===== src/rtl/mode7_outbuf.sv =====
// Softmax writeback: packs PAIRS element pairs per word and
// streams the words to output memory at consecutive addresses.
module mode7_outbuf #(
  parameter int DATAWIDTH = 16,
  parameter int PAIRS     = 4,
  parameter int ADDRW     = 8
) (
  input  logic                         clk,
  input  logic                         reset_n,
  input  logic                         start,
  input  logic [ADDRW-1:0]             base_addr,
  input  logic [ADDRW:0]               num_words,
  input  logic                         in_valid,
  output logic                         in_ready,
  input  logic [DATAWIDTH-1:0]         in0,
  input  logic [DATAWIDTH-1:0]         in1,
  output logic                         mem_wr_en,
  output logic [ADDRW-1:0]             mem_wr_addr,
  output logic [2*PAIRS*DATAWIDTH-1:0] mem_wr_data,
  input  logic                         mem_wr_ready,
  output logic                         busy,
  output logic                         done
);

  localparam int W  = 2 * PAIRS * DATAWIDTH;
  localparam int JW = (PAIRS > 1) ? $clog2(PAIRS) : 1;
  localparam logic [JW-1:0] LAST = JW'(PAIRS - 1);
  localparam logic [ADDRW:0] ONE = (ADDRW+1)'(1);

  typedef enum logic [1:0] {
    S_IDLE,
    S_RUN,
    S_DONE
  } state_t;

  state_t           state;
  logic [ADDRW:0]   count;
  logic [ADDRW:0]   packed_n;
  logic [ADDRW:0]   written;
  logic [JW-1:0]    slot;
  logic [W-1:0]     pack;
  logic [W-1:0]     pack_nxt;
  logic [W-1:0]     out_data;
  logic             out_valid;
  logic [ADDRW-1:0] addr;
  logic             last_slot;
  logic             accept;
  logic             wr_fire;

  assign last_slot = (slot == LAST);
  assign wr_fire   = out_valid && mem_wr_ready;

  // The closing pair may enter only if the output slot frees this edge
  assign in_ready = (state == S_RUN)
                 && (packed_n < count)
                 && (!last_slot || !out_valid || mem_wr_ready);
  assign accept   = in_valid && in_ready;

  assign mem_wr_en   = out_valid;
  assign mem_wr_addr = addr;
  assign mem_wr_data = out_data;

  always_comb begin
    pack_nxt = pack;
    for (int s = 0; s < PAIRS; s++) begin
      if (slot == JW'(s)) begin
        pack_nxt[2*s*DATAWIDTH +: 2*DATAWIDTH] = {in1, in0};
      end
    end
  end

  always_ff @(posedge clk or negedge reset_n) begin
    if (!reset_n) begin
      state     <= S_IDLE;
      count     <= '0;
      packed_n  <= '0;
      written   <= '0;
      slot      <= '0;
      pack      <= '0;
      out_data  <= '0;
      out_valid <= 1'b0;
      addr      <= '0;
      busy      <= 1'b0;
      done      <= 1'b0;
    end else begin
      unique case (state)
        S_IDLE: begin
          if (start) begin
            addr      <= base_addr;
            count     <= num_words;
            packed_n  <= '0;
            written   <= '0;
            slot      <= '0;
            out_valid <= 1'b0;
            busy      <= 1'b1;
            if (num_words == '0) begin
              state <= S_DONE;
              done  <= 1'b1;
            end else begin
              state <= S_RUN;
            end
          end
        end
        S_RUN: begin
          if (wr_fire) begin
            out_valid <= 1'b0;
            addr      <= addr + ADDRW'(1);
            written   <= written + ONE;
            if (written + ONE == count) begin
              state <= S_DONE;
              done  <= 1'b1;
            end
          end
          // A load on the same edge as a write overrides the clear
          if (accept) begin
            if (last_slot) begin
              out_data  <= pack_nxt;
              out_valid <= 1'b1;
              slot      <= '0;
              packed_n  <= packed_n + ONE;
            end else begin
              pack <= pack_nxt;
              slot <= slot + JW'(1);
            end
          end
        end
        S_DONE: begin
          state <= S_IDLE;
          busy  <= 1'b0;
          done  <= 1'b0;
        end
        default: state <= S_IDLE;
      endcase
    end
  end

endmodule


===== config.mk =====
export PLATFORM = ihp-sg13g2
export DESIGN_NAME = mode7_outbuf
export DESIGN_NICKNAME = d
export VERILOG_FILES = /design/src/rtl/mode7_outbuf.sv
export SDC_FILE = /design/constraint.sdc
export NUM_CORES = 1
export LEC_CHECK = 0
export ABC_AREA = 1
export BUFFER_PORTS_ARGS = -buffer_cell sg13g2_buf_2
export CORE_UTILIZATION = 60
export DETAILED_ROUTE_END_ITERATION = 12
export GPL_TIMING_DRIVEN = 0
export PLACE_DENSITY = 0.85
export SYNTH_ARGS = -nofsm -noshare
export SYNTH_HDL_FRONTEND = slang
export SYNTH_SLANG_ARGS = --single-unit

===== constraint.sdc =====
create_clock -name clk -period 2.3 [get_ports clk]
set_clock_uncertainty 0.1 [all_clocks]
set_input_delay 0.69 -clock clk [delete_from_list [all_inputs] [get_ports clk]]
set_output_delay 0.69 -clock clk [all_outputs]
set_load 0.05 [all_outputs]

After elaboration in Yosys (flattened, before gate mapping)
Cells that the tools add are included.
{ "totals": {"register_bits": 298, "latchBits": 0, "ramBits": 0, "mem_bits_ro": 0, "output_inout_bits": 140, "elab_cells": 87, "mem_count": 0} }
{ "classes": {"addsub": 4, "mul": 0, "n_div": 0, "n_lt_le_gt_ge": 1, "n_eq_ne": 12, "shift": 0, "mux": 34, "bitwise_logic": 1, "n_reduce_logical": 24} }
{ "ops": {"columns": ["operator", "n"], "rows": [
  ["two-way mux 32 bit", 4],
  ["two-way mux 9 bit", 4],
  ["case mux 9 bit (2 select lines)", 2],
  ["adder 9 x 1 -> 9 bit (second input constant)", 2],
  ["two-way mux 8 bit", 2],
  ["case mux 8 bit (2 select lines)", 1],
  ["AND reduction 3 bit", 5],
  ["two-way mux 2 bit", 7],
  ["!= test 2 bit (second input constant)", 5],
  ["== test 9 bit", 1],
  ["logical NOT 9 bit", 1],
  ["< comparator 9 bit", 1],
  ["two-way mux 1 bit", 9],
  ["adder 8 x 1 -> 8 bit (second input constant)", 1],
  ["case mux 2 bit (2 select lines)", 2],
  ["== test 2 bit (second input constant)", 3],
  ["AND reduction 2 bit", 3],
  ["AND reduction 5 bit", 1],
  ["== test 2 x 1 -> 1 bit (second input constant)", 2],
  ["logical AND 1 bit", 4],
  ["logical NOT 2 bit", 2],
  ["case mux 1 bit (2 select lines)", 2],
  ["AND reduction 4 bit", 1],
  ["nonzero test 2 bit", 2],
  ["7 further kinds", 9]
]} }

Longest topological paths before layout
Gate-level depths: netlist (run 1).
{ "depth": {"word_depth": 8, "depth_mapped": 17, "depth_no_buf": 15} }

Least setup slack after synthesis (run 1)
No wires, ideal clock.
{ "synth_path": {"path_kind": "input -> output", "startpoint": "in mem_wr_ready", "endpoint": "out in_ready", "t_arrival_ns": 1.171, "required_time_ns": 1.510, "slack_ns": 0.339, "cell_stages": 4, "path_cell_list": "nand2b_1 > o21ai_1 > a21oi_1 > and2_1"} }
{ "synth_between": {"elab_chain_len": 2} }
{ "synth_lines": {"columns": ["item", "line_no", "text"], "rows": [
  ["from (decl)", "20", "input logic mem_wr_ready,"],
  ["logical OR 1 bit", "56", "&& (!last_slot || !out_valid || mem_wr_ready);"],
  ["logical AND 1 bit", "56", null],
  ["to (decl)", "14", "output logic in_ready,"]
]} }
Every way passes these cells.

Final worst setup path (run 1)
Ends and elaborated chain as after synthesis.

==> metrics.log, run 1 <==
[metrics] initial standard-cell utilization of the core: 61.62%
[metrics] largest buffer count on any clock path: 3
[metrics] chip height: 224.7 µm
[metrics] final-report hold violation count: 0
[metrics] leakage power figure: 750.3 nW
[metrics] gate count of the mapped netlist: 1301
[metrics] Max Clock Freq: 470.3 MHz
[metrics] data arrival at the endpoint of the critical path: 1.34 ns
[metrics] number of buffers inserted during clock tree synthesis: 43
[metrics] clock-pin slew of the registers on the worst-case setup and hold paths: 0.02 ns
[metrics] clock latency on the worst-skew pair: 0.31 ns
[metrics] number of antenna repair diodes: 0
[metrics] vias in the first global route: 10740
[metrics] Horiz. Die Dim: 224.7 µm
[metrics] slew of the pin with the lowest slew margin: 0.2884 ns
[metrics] final weighted congestion of routability-driven global placement: 0.5634
[metrics] cell repeated most along the worst path: sg13g2_buf_2
[metrics] portion of synthesized cell area occupied by the leading cell type: 60.37%
[metrics] element type at the critical path end: primary output
[metrics] P per Cell Area: 735.3 mW/mm²
[metrics] area of the mapped netlist: 0.02158 mm²
[metrics] synthesis-to-finish area growth: 21.88%
[metrics] type of the most critical hold path: flop to flop
[metrics] Max Fanout on Critical Path: 3
[metrics] critical path, cell by cell: buf_2 > nand2b_1 > o21ai_1 > a21oi_1 > and2_1 > buf_2
[metrics] critical path's slowest cell: sg13g2_buf_2
[metrics] total negative slack: 0 ns
[metrics] Final Net Count: 1716
[metrics] fraction of the core area covered by cells at the end of the flow: 75.10%
[metrics] final global-route overflow total: 0
[metrics] total number of vias: 11110
[metrics] Max stage delay on crit path: 0.16 ns
[metrics] max-fanout violation count: 0
[metrics] area taken by flip-flops and latches: 0.01303 mm²
[metrics] hold_ws: 0.1840 ns
[metrics] count of state elements after synthesis: 266
[metrics] status: complete, no violations
[metrics] Fillers: 1439
[metrics] required time worst endpoint: 1.51 ns
[metrics] Period Utilization, post-route: 92.45%
[metrics] setup violation total in the final timing report: 0
[metrics] final instance count without filler cells: 1667
[metrics] clock tree from TritonCTS: done
[metrics] Peak VDD IR: 0.01053 V
[metrics] drt wl/cell: 31.84 µm
[metrics] DRC: 0
[metrics] most area-consuming cells after synthesis: sg13g2_dfrbpq_1 (60%), sg13g2_o21ai_1 (12%), sg13g2_nand2_1 (12%)
[metrics] Die ar.: 0.05047 mm²
[metrics] Detail Route Antenna Nets: 0
[metrics] Root Buffer: sg13g2_buf_8
[metrics] ratio of cells with drive above 1 in the final layout: 18.78%
[metrics] Multi-input gate area: 0.007301 mm²
[metrics] Buffers on Ports: 193
[metrics] worst rel slew slack: 88.50%
[metrics] cell total after placement: 1617
[metrics] Detailed Place HPWL: 40490 µm
[metrics] router iterations before antenna repair: 5
[metrics] post-synthesis cell type with the largest combined area: sg13g2_dfrbpq_1
[metrics] io pins: 194
[metrics] sequential share of the synthesized area: 60.37%
[metrics] wire length reported by the detailed router: 53080 µm
[metrics] largest net degree at the start of global routing: 9
[metrics] area of the core: 0.03503 mm²
[metrics] max-capacitance violation count: 0
[metrics] commonest non-fill, non-tap cells in the layout: sg13g2_nand2_1 (343), sg13g2_o21ai_1 (281), sg13g2_dfrbpq_1 (266)
[metrics] fin. max-slew vios: 0
[metrics] Unique masters post-synth: 29
[metrics] net count after synthesis: 1355
[metrics] aggregate global-route resource usage: 13.63%
[metrics] detailed-route vias per instance: 6.663
[metrics] Yosys Warn Count: 1
[metrics] Mean Syn Cell Area: 16.59 µm²
[metrics] minimum clock period after layout: 2.126 ns
[metrics] violation count after the first detailed-routing iteration: 781
[metrics] Setup Crit Path Kind: input port to primary output
[metrics] number of cell rows: 49
[metrics] tapcell count: 0
[metrics] number of clock sinks: 266
[metrics] setup repair after global routing missed its margin: false
[metrics] setup fix buffers added after clock tree synthesis: 0
[metrics] global-route wire length before repair: 80120 µm
[metrics] most common cell after layout, fill and taps aside: sg13g2_nand2_1
[metrics] crit start category: input port
[metrics] initial antenna violation count: 0
[metrics] CTS H-tree lvls: 3
[path summary, 6_finish.rpt]
| kind | endpoint | from | cells past startpoint | slack (ns) |
|---|---|---|---|---|
| setup / recovery | in_ready | mem_wr_ready | 6 | 0.17 |
| hold / removal | mem_wr_data[38]$_DFFE_PN0P_ | mem_wr_data[38]$_DFFE_PN0P_ | 2 | 0.18 |
| setup reg to reg | mem_wr_data[112]$_DFFE_PN0P_ | packed_n[0]$_DFFE_PN0P_ | 18 | 0.21 |
| hold reg to reg | mem_wr_data[38]$_DFFE_PN0P_ | mem_wr_data[38]$_DFFE_PN0P_ | 2 | 0.18 |
| max in group asynchronous | pack[10]$_DFFE_PN0P_ | reset_n | 6 | 0.36 |
| min in group asynchronous | pack[83]$_DFFE_PN0P_ | reset_n | 3 | 0.86 |
[critical path: cells and delay by family]
family / cells / cell delay, ns
AO/OA/AOI/OAI: 2 / 0.21
buffers and inverters: 2 / 0.22
AND/OR/NAND/NOR: 2 / 0.22
[per-stage QoR]
step | power (W) | cell area (µm²) | worst slack [ns]
3_5_place_dp | 0.01494 | 24230 | -0.2009
6_report | 0.01934 | 26310 | 0.1736
4_1_cts | 0.01926 | 26300 | 0.1175
2_1_floorplan | 0.01296 | 21580 | 0.3390
3_3_place_gp | 0.01459 | 23340 | -1.898
5_1_grt | 0.01997 | 26310 | 0.009381
[cell usage after synthesis]
cell type        number
sg13g2_nand2_1      343
sg13g2_o21ai_1      281
sg13g2_dfrbpq_1     266
sg13g2_nor2_1        94
sg13g2_a21oi_1       81
sg13g2_inv_1         71
sg13g2_nand3_1       30
sg13g2_buf_1         28
sg13g2_buf_2         28
sg13g2_buf_4         22
sg13g2_a22oi_1        9
sg13g2_nor3_1         7
sg13g2_nand2_2        6
sg13g2_nand2b_1       6
sg13g2_nand4_1        5
sg13g2_buf_8          3
sg13g2_nor2_2         3
sg13g2_nor2b_1        3
sg13g2_xnor2_1        3
sg13g2_and3_1         2
sg13g2_xor2_1         2
sg13g2_and2_1         1
sg13g2_inv_2          1
sg13g2_inv_4          1
sg13g2_mux2_1         1
sg13g2_nand3b_1       1
sg13g2_nor2b_2        1
sg13g2_nor3_2         1
sg13g2_nor4_1         1
[report_power, final]
part / switching, W / internal (W)
combinational: 0.00394 / 0.00156
clock: 0.00140 / 0.00287
sequential: 0.000726 / 0.00885
total: 0.00607 / 0.0133
[cell families (layout without fill, tap and decap cells)]
logic type / Yosys count / count (layout) / share of synthesized area [%]
and+or+nand+nor: 504 / 504 / 17.74
AOI/OAI and AO/OA: 371 / 371 / 15.67
DFF: 266 / 266 / 60.37
buffers and inverters: 154 / 520 / 5.800
xor gates and xnor gates: 5 / 5 / 0.3363
muxes: 1 / 1 / 0.08406
[repair_timing]
action,in CTS,in global routing
gates resized for setup,0,4
hold buffers,0,0
endpoints found under the setup margin,0,46
[per-layer routing]
layer	GRT usage, %	up-vias	wire length, µm
Metal3	21.33	565	23590
Metal4	0.6158	4	3618
Metal5	0	-	54
Metal1	-	5234	-
Metal2	34.01	5304	25820
[cell type report]
class | instances | share of cell area [%]
flip-flops and latches | 266 | 49.53
multi-input cells | 881 | 27.75
clock buffers | 50 | 7.876
repair buffers | 316 | 10.08
inverters | 73 | 1.538
plain buffers | 81 | 3.221
[sequential cells by signal, summed over array words and instances (netlist names)]
| signal | count |
|---|---|
| mem_wr_data | 128 |
| packed_n | 9 |
| slot | 2 |
| mem_wr_en | 1 |
| written | 9 |
| mem_wr_addr | 8 |
| pack | 96 |
| state | 2 |
| done | 1 |
| count | 9 |
| busy | 1 |
Power figures use the tool's default switching activity.
==> inputs of run 2 (changes only) <==
clock period = 2.6 ns   (was 2.3 ns; I/O delays follow)
==> metrics.log, run 2 (synthesis results as in run 1) <==
[metrics] number of antenna repair diodes: 0 (unchanged)
[metrics] Max Clock Freq: 425.7 MHz
[metrics] tapcell count: 0 (unchanged)
[metrics] busiest layer in global routing: Metal2
[metrics] minimum clock period after layout: 2.349 ns
[metrics] largest buffer count on any clock path: 3 (unchanged)
[metrics] final worst slack: 0.2508 ns (+0.07721 ns)
[metrics] total number of vias: 11090 (-0.19%)
[metrics] critical path, cell by cell: buf_2 > nand2b_1 > o21ai_1 > a21oi_1 > and2_1 > nand3_1 > buf_2 > buf_4 > buf_1 > buf_4 > buf_1 > o21ai_1
[metrics] clock tree from TritonCTS: done
[metrics] Max Fanout on Critical Path: 8 (+5)
[metrics] final global-route overflow total: 0 (unchanged)
[metrics] type of the most critical hold path: flop to flop
[metrics] Reg power frac: 49.5% (about the same)
[metrics] vias in the first global route: 10740 (unchanged)
[metrics] fin. max-slew vios: 0 (unchanged)
[metrics] status: complete, no violations
[metrics] slew of the pin with the lowest slew margin: 0.3186 ns (+0.03021 ns)
[metrics] setup fix buffers added after clock tree synthesis: 0 (unchanged)
[metrics] data arrival at the endpoint of the critical path: 2.42 ns (+1.08 ns)
[metrics] combinational share of power: 28.5% (about the same)
[metrics] initial antenna violation count: 0 (unchanged)
[metrics] router iterations before antenna repair: 6 (+1)
[metrics] DRC: 0 (unchanged)
[metrics] clock latency on the worst-skew pair: 0.31 ns (about the same)
[metrics] element type at the critical path end: flop
[metrics] detailed-route vias per instance: 6.650 (-0.19%)
[metrics] setup repair after global routing missed its margin: false
[metrics] P per Cell Area: 650.9 mW/mm² (-11%)
[metrics] crit start category: input port
[metrics] required time worst endpoint: 2.67 ns (+1.16 ns)
[metrics] number of cell rows: 49 (unchanged)
[metrics] cell class contributing the biggest share of worst-path delay: buffers and inverters
[metrics] power consumption: 0.01712 W (-11%)
[metrics] cell total after placement: 1617 (unchanged)
[metrics] worst rel slew slack: 87.29% (-1.2 points)
[metrics] Clk pwr share: 22.1% (about the same)
[metrics] max FFs per register: 128 (unchanged)
[metrics] Net Switching: 0.005381 W (-11%)
[metrics] Worst Setup Slack post-DPL: 0.009059 ns (+0.2100 ns)
[metrics] Detailed Place HPWL: 40490 µm (unchanged)
[metrics] largest net degree at the start of global routing: 9 (unchanged)
[metrics] Metal4 GRT Util: 0.6158% (unchanged)
[metrics] critical path's slowest cell: sg13g2_buf_1
[metrics] drt wl/cell: 31.86 µm (about the same)
[metrics] fraction of the core area covered by cells at the end of the flow: 75.08% (about the same)
[metrics] Final Net Count: 1716 (unchanged)
[metrics] aggregate global-route resource usage: 13.63% (unchanged)
[metrics] final weighted congestion of routability-driven global placement: 0.5634 (unchanged)
[metrics] io pins: 194 (unchanged)
[metrics] Buffers on Ports: 193 (unchanged)
[metrics] Horiz. Die Dim: 224.7 µm (unchanged)
[metrics] hold_ws: 0.1840 ns (+0.000002000 ns)
[metrics] Period Utilization, post-route: 90.35%
[metrics] critical path buffer and inverter count: 6 (+4)
[metrics] Fillers: 1440 (+0.069%)
[metrics] global routing Metal3 resource utilization: 21.33% (unchanged)
[metrics] Setup Crit Path Kind: input port to flop
[metrics] area of the core: 0.03503 mm² (unchanged)
[metrics] number of clock sinks: 266 (unchanged)
[metrics] Detail Route Antenna Nets: 0 (unchanged)
[metrics] Max stage delay on crit path: 0.28 ns (+0.12 ns)
[metrics] global-route wire length before repair: 80120 µm (unchanged)
[metrics] wire length reported by the detailed router: 53120 µm (about the same)
[metrics] number of buffers inserted during clock tree synthesis: 43 (unchanged)
[metrics] Die ar.: 0.05047 mm² (unchanged)
[metrics] max-fanout violation count: 0 (unchanged)
[metrics] hold buffers post-CTS: 0 (unchanged)
[metrics] Metal2 track demand over resource: 34.01% (unchanged)
[metrics] clock-pin slew of the registers on the worst-case setup and hold paths: 0.02 ns (about the same)
[metrics] Peak VDD IR: 0.009332 V (-11%)
[metrics] chip height: 224.7 µm (unchanged)
[metrics] net switching share of the total power: 31.43% (+0.044 points)
[metrics] setup violation total in the final timing report: 0 (unchanged)
[metrics] leakage power figure: 750.4 nW (about the same)
[metrics] final-report hold violation count: 0 (unchanged)
[metrics] final instance count without filler cells: 1667 (unchanged)
[metrics] Root Buffer: sg13g2_buf_8
[metrics] max-capacitance violation count: 0 (unchanged)
[metrics] CTS H-tree lvls: 3 (unchanged)
[metrics] most common cell after layout, fill and taps aside: sg13g2_nand2_1
[metrics] ratio of cells with drive above 1 in the final layout: 18.54% (-0.24 points)
[metrics] commonest non-fill, non-tap cells in the layout: sg13g2_nand2_1 (343), sg13g2_o21ai_1 (281), sg13g2_dfrbpq_1 (266)
[metrics] initial standard-cell utilization of the core: 61.62% (unchanged)
[metrics] CTS-repair resized insts: 0 (unchanged)
[metrics] synthesis-to-finish area growth: 21.85% (about the same)
[metrics] internal power consumption: 0.01174 W (-12%)
[metrics] violation count after the first detailed-routing iteration: 808 (+3.5%)
run 2: changes by cell type in the layout (fill, tap and decap cells not counted):
cell | previous run | this run
sg13g2_buf_1 | 147 | 151
sg13g2_buf_2 | 225 | 221
run 2: cell type report:
| type | count | area [µm²] | share of cell area [%] |
|---|---|---|---|
| sequential | 266 | 13030 | 49.55 |
| buffer | 81 | 847.3 | 3.222 |
| clock buffer | 50 | 2072 | 7.879 |
| timing repair buffer | 316 | 2644 | 10.05 |
| inverter | 73 | 404.6 | 1.538 |
| multi-input combinational | 881 | 7301 | 27.76 |
run 2: power by group through the flow:
stage          Sequential [W]  Clock, W  Combinational [W]
2_1_floorplan         0.00975         0            0.00171
3_3_place_gp          0.00847         0            0.00444
3_5_place_dp          0.00846         0            0.00475
4_1_cts               0.00845   0.00377            0.00482
5_1_grt               0.00856   0.00390            0.00520
6_report              0.00847   0.00378            0.00488
run 2: routing by layer:
metal	part of all wire, %	routed length, µm
Metal2	49	26220
Metal3	45	23720
Metal4	5.9	3137
Metal5	0.064	34
run 2: worst reg2reg max path, stage delays in order (launching register included):
cell,delay [ns]
sg13g2_dfrbpq_1,0.22
sg13g2_nand2b_1,0.10
sg13g2_o21ai_1,0.05
sg13g2_nand2_1,0.05
sg13g2_nand2_1,0.05
sg13g2_nand2_1,0.04
sg13g2_nand2_1,0.05
sg13g2_nand2_1,0.04
sg13g2_nand2_1,0.04
sg13g2_nand2_1,0.04
sg13g2_nand2_2,0.06
sg13g2_and2_1,0.10
sg13g2_nand3_1,0.06
sg13g2_buf_2,0.11
sg13g2_buf_4,0.11
sg13g2_buf_1,0.28
sg13g2_buf_4,0.21
sg13g2_buf_1,0.26
sg13g2_o21ai_1,0.13
run 2: per-stage QoR:
step / cell area [µm²] / setup TNS, ns
floorplan: 21580 / 0
global placement: 23340 / -425.56
detailed placement: 24230 / 0
CTS: 26300 / 0
global route: 26300 / 0
finish: 26300 / 0
run 2: worst paths after layout:
path	startpoint	endpoint	slack, ns	cells past startpoint
hold / removal	mem_wr_data[38]$_DFFE_PN0P_	mem_wr_data[38]$_DFFE_PN0P_	0.18	2
hold reg to reg	mem_wr_data[38]$_DFFE_PN0P_	mem_wr_data[38]$_DFFE_PN0P_	0.18	2
setup reg to reg	packed_n[0]$_DFFE_PN0P_	pack[40]$_DFFE_PN0P_	0.36	18
max in group asynchronous	reset_n	pack[10]$_DFFE_PN0P_	0.57	6
min in group asynchronous	reset_n	pack[83]$_DFFE_PN0P_	0.94	3
setup / recovery	mem_wr_ready	pack[40]$_DFFE_PN0P_	0.25	12
==> inputs of run 3 (changes only) <==
ABC_AREA = not set   (was 1)
PLACE_DENSITY = 0.84   (was 0.85)
==> metrics.log, run 3 <==
[metrics] aggregate global-route resource usage: 10.70% (-2.9 points)
[metrics] final-report hold violation count: 0 (unchanged)
[metrics] clock latency on the worst-skew pair: 0.31 ns (about the same)
[metrics] chip height: 229.0 µm (+1.9%)
[metrics] initial antenna violation count: 0 (unchanged)
[metrics] ratio of cells with drive above 1 in the final layout: 21.96% (+3.4 points)
[metrics] Buffers on Ports: 161 (-17%)
[metrics] CTS H-tree lvls: 3 (unchanged)
[metrics] number of antenna repair diodes: 0 (unchanged)
[metrics] sequential share of the synthesized area: 57.73% (-2.6 points)
[metrics] net count after synthesis: 998 (-26%)
[metrics] dominant synthesized flop cell: sg13g2_dfrbpq_1
[metrics] area of the core: 0.03656 mm² (+4.4%)
[metrics] number of clock sinks: 266 (unchanged)
[metrics] Clk pwr share: 26.6% (+4.5 points)
[metrics] post-synthesis cell type with the largest combined area: sg13g2_dfrbpq_1
[metrics] element type at the critical path end: primary output
[metrics] busiest layer in global routing: Metal2
[metrics] Routed Metal3 length: 19490 µm (-18%)
[metrics] reg-to-reg endpoint: mem_wr_data[28]$_DFFE_PN0P_
[metrics] tapcell count: 0 (unchanged)
[metrics] drt wl/cell: 34.32 µm (+7.7%)
[metrics] minimum clock period after layout: 2.504 ns (+0.1553 ns)
[metrics] hold path endpoint: busy$_DFFE_PN0P_
[metrics] Reg power frac: 51.5% (+2.0 points)
[metrics] synthesis-to-finish area growth: 18.98%
[metrics] number of cells on the worst hold path: 2 (unchanged)
[metrics] portion of synthesized cell area occupied by the leading cell type: 57.73% (-2.6 points)
[metrics] Horiz. Die Dim: 229.0 µm (+1.9%)
[metrics] Max Fanout on Critical Path: 8 (unchanged)
[metrics] wire length on Metal2: 22350 µm (-15%)
[metrics] commonest non-fill, non-tap cells in the layout: sg13g2_mux2_1 (327), sg13g2_dfrbpq_1 (264), sg13g2_buf_2 (179)
[metrics] area taken by flip-flops and latches: 0.01303 mm² (about the same)
[metrics] vias in the first global route: 8751 (-19%)
[metrics] Metal4 Routed Length: 949 µm (-70%)
[metrics] Metal2 track demand over resource: 26.16% (-7.8 points)
[metrics] data arrival at the endpoint of the critical path: 1.62 ns (-0.80 ns)
[metrics] Detailed Place HPWL: 32380 µm (-20%)
[metrics] setup repair after global routing missed its margin: false
[metrics] internal power consumption: 0.01073 W (-8.6%)
[metrics] initial standard-cell utilization of the core: 61.75% (+0.13 points)
[metrics] max-fanout violation count: 0 (unchanged)
[metrics] wire length reported by the detailed router: 42830 µm (-19%)
[metrics] leakage power figure: 847.2 nW (+13%)
[metrics] final weighted congestion of routability-driven global placement: 0.5501 (-2.4%)
[metrics] mux contribution to synthesized area: 26.28% (+26 points)
[metrics] io pins: 194 (unchanged)
[metrics] Multi-input gate area: 0.008138 mm² (+11%)
[metrics] count of state elements after synthesis: 266 (unchanged)
[metrics] most area-consuming cells after synthesis: sg13g2_dfrbpq_1 (58%), sg13g2_mux2_1 (26%), sg13g2_buf_1 (1.7%)
[metrics] total number of vias: 8052 (-27%)
[metrics] cell repeated most along the worst path: sg13g2_buf_8
[metrics] violation count after the first detailed-routing iteration: 392 (-51%)
[metrics] Max stage delay on crit path: 0.20 ns (-0.08 ns)
[metrics] setup violation total in the final timing report: 0 (unchanged)
[metrics] Setup Crit Path Kind: flop to primary output
[metrics] type of the most critical hold path: flop to flop
[metrics] Worst Setup Slack post-DPL: -0.07632 ns (-0.08538 ns)
[metrics] fin. max-slew vios: 0 (unchanged)
[metrics] Detail Route Antenna Nets: 0 (unchanged)
[metrics] critical path's slowest cell: sg13g2_dfrbpq_2
[metrics] most common cell after layout, fill and taps aside: sg13g2_mux2_1
[metrics] synthesized-area fraction occupied by xor and xnor cells: 0.5787% (+0.24 points)
[metrics] crit start category: flop
[metrics] router iterations before antenna repair: 4 (-2)
[metrics] Period Utilization, post-route: 96.33% (+6.0 points)
[metrics] max FFs per register: 128 (unchanged)
[metrics] Final Net Count: 1297 (-24%)
[metrics] largest net degree at the start of global routing: 9 (unchanged)
[metrics] Yosys Warn Count: 1 (unchanged)
[metrics] power consumption: 0.01412 W (-18%)
[metrics] Die ar.: 0.05243 mm² (+3.9%)
[metrics] status: complete, no violations
[metrics] clock-pin slew of the registers on the worst-case setup and hold paths: 0.03 ns (about the same)
[metrics] number of cell rows: 50 (+2.0%)
[metrics] global routing Metal3 resource utilization: 17.40% (-3.9 points)
[metrics] global-route wire length before repair: 64590 µm (-19%)
[metrics] Net Switching: 0.003386 W (-37%)
[metrics] final global-route overflow total: 0 (unchanged)
[metrics] largest buffer count on any clock path: 3 (unchanged)
[metrics] start point of the worst hold path: busy$_DFFE_PN0P_
[metrics] Root Buffer: sg13g2_buf_8
[metrics] worst r2r src: state[0]$_DFFE_PN0P_
[metrics] slew of the pin with the lowest slew margin: 0.3531 ns (+0.03448 ns)
[metrics] area of the mapped netlist: 0.02257 mm² (+4.6%)
[metrics] DRC: 0 (unchanged)
[metrics] Peak VDD IR: 0.006808 V (-27%)
[metrics] number of buffers inserted during clock tree synthesis: 43 (unchanged)
[metrics] worst rel slew slack: 85.92% (-1.4 points)
[metrics] P per Cell Area: 525.7 mW/mm² (-19%)
[metrics] depth of the most critical reg-to-reg path: 14 (-4)
[metrics] area share of and/or/nand/nor cells after synthesis: 5.337% (-12 points)
[metrics] Unique masters post-synth: 34 (+17%)
[metrics] critical path, cell by cell: inv_1 > a221oi_1 > a221oi_1 > o21ai_1 > buf_2 > buf_4 > buf_8 > buf_8 > and4_1 > buf_8
[metrics] Max Clock Freq: 399.3 MHz (-6.2%)
[metrics] most used standard cells in the synthesized netlist: sg13g2_mux2_1 (327), sg13g2_dfrbpq_1 (266), sg13g2_buf_1 (52), sg13g2_o21ai_1 (41), sg13g2_inv_1 (25)
[metrics] Fillers: 1416 (-1.7%)
[metrics] required time worst endpoint: 1.72 ns (-0.95 ns)
[metrics] Metal4 GRT Util: 0.05005% (-0.57 points)
[metrics] gate count of the mapped netlist: 944 (-27%)
[metrics] detailed-route vias per instance: 6.452 (-3.0%)
[metrics] Mean Syn Cell Area: 23.91 µm² (+44%)
[metrics] final worst slack: 0.09551 ns (-0.1553 ns)
[metrics] count leader, synth: sg13g2_mux2_1
[metrics] clock tree from TritonCTS: done
[metrics] Compound-Gate Fraction of Synth Area: 3.847% (-12 points)
[metrics] net switching share of the total power: 23.98% (-7.5 points)
[metrics] combinational share of power: 22.0% (-6.5 points)
[metrics] max-capacitance violation count: 0 (unchanged)
[metrics] main combinational cell family by area after synthesis: multiplexers
[metrics] R2R setup slack: 0.21 ns (-0.15 ns)
-- run 3: layout make-up --
type | instances | share of cell area, %
clock buffer | 50 | 7.714
timing repair buffer | 254 | 8.153
sequential | 266 | 48.53
inverter | 25 | 0.5066
multi-input combinational | 555 | 30.30
buffer | 98 | 4.803
-- run 3: timing repair --
item	CTS	global route
cloned	0	0
setup buffers	2	1
setup endpoints to repair	1	1
resized for setup	11	7
pin swaps	1	4
hold buffers	0	0
-- run 3: critical path, delay by kind of cell, from the launching register on --
family | cells | cell delay, ns
simple gates | 1 | 0.20
flops | 1 | 0.20
buf+inv | 6 | 0.55
compound gates | 3 | 0.36
-- run 3: power by group through the flow --
stage	combinational, W	sequential [W]	clock [W]
finish	0.00310	0.00727	0.00375
global route	0.00327	0.00735	0.00392
CTS	0.00311	0.00727	0.00377
detailed placement	0.00308	0.00730	0
global placement	0.00296	0.00733	0
floorplan	0.00131	0.00814	0
-- run 3: how the worst max path moves through the flow --
stage	cells past startpoint	end	slack [ns]	start
5_1_grt	9	in_ready	0.003	state[0]$_DFFE_PN0P_
4_1_cts	10	in_ready	0.002	count[1]$_DFFE_PN0P_
6_report	10	in_ready	0.1	count[1]$_DFFE_PN0P_
3_5_place_dp	11	mem_wr_data[29]$_DFFE_PN0P_	-0.08	mem_wr_ready
2_1_floorplan	3	in_ready	0.53	mem_wr_ready
3_3_place_gp	1	mem_wr_data[121]$_DFFE_PN0P_	-1.69	reset_n
-- run 3: metrics by stage --
| step | instance area [µm²] | std cells | TNS, ns | utilization [%] | hold slack, ns |
|---|---|---|---|---|---|
| 2_1_floorplan | 22570 | 944 | 0 | - | 0.1854 |
| 3_3_place_gp | 24040 | 1105 | -429.61 | 65.74 | 0.1832 |
| 3_5_place_dp | 24690 | 1195 | -1.297 | 67.53 | 0.1927 |
| 4_1_cts | 26820 | 1247 | 0 | 73.35 | 0.1995 |
| 5_1_grt | 26860 | 1248 | 0 | 73.47 | 0.2213 |
| 6_report | 26860 | 1248 | 0 | 73.47 | 0.1949 |
-- run 3: cell families after synthesis --
| kind of cell | after synthesis |
|---|---|
| DFF | 266 |
| xor gates and xnor gates | 9 |
| AOI/OAI and AO/OA | 86 |
| and+or+nand+nor | 133 |
| muxes | 327 |
| buffers and inverters | 123 |
-- run 3: routing by layer --
metal	share of wire (%)	vias to the layer above
Metal5	0.084	-
Metal4	2.2	3
Metal3	46	157
Metal2	52	3760
Metal1	-	4132
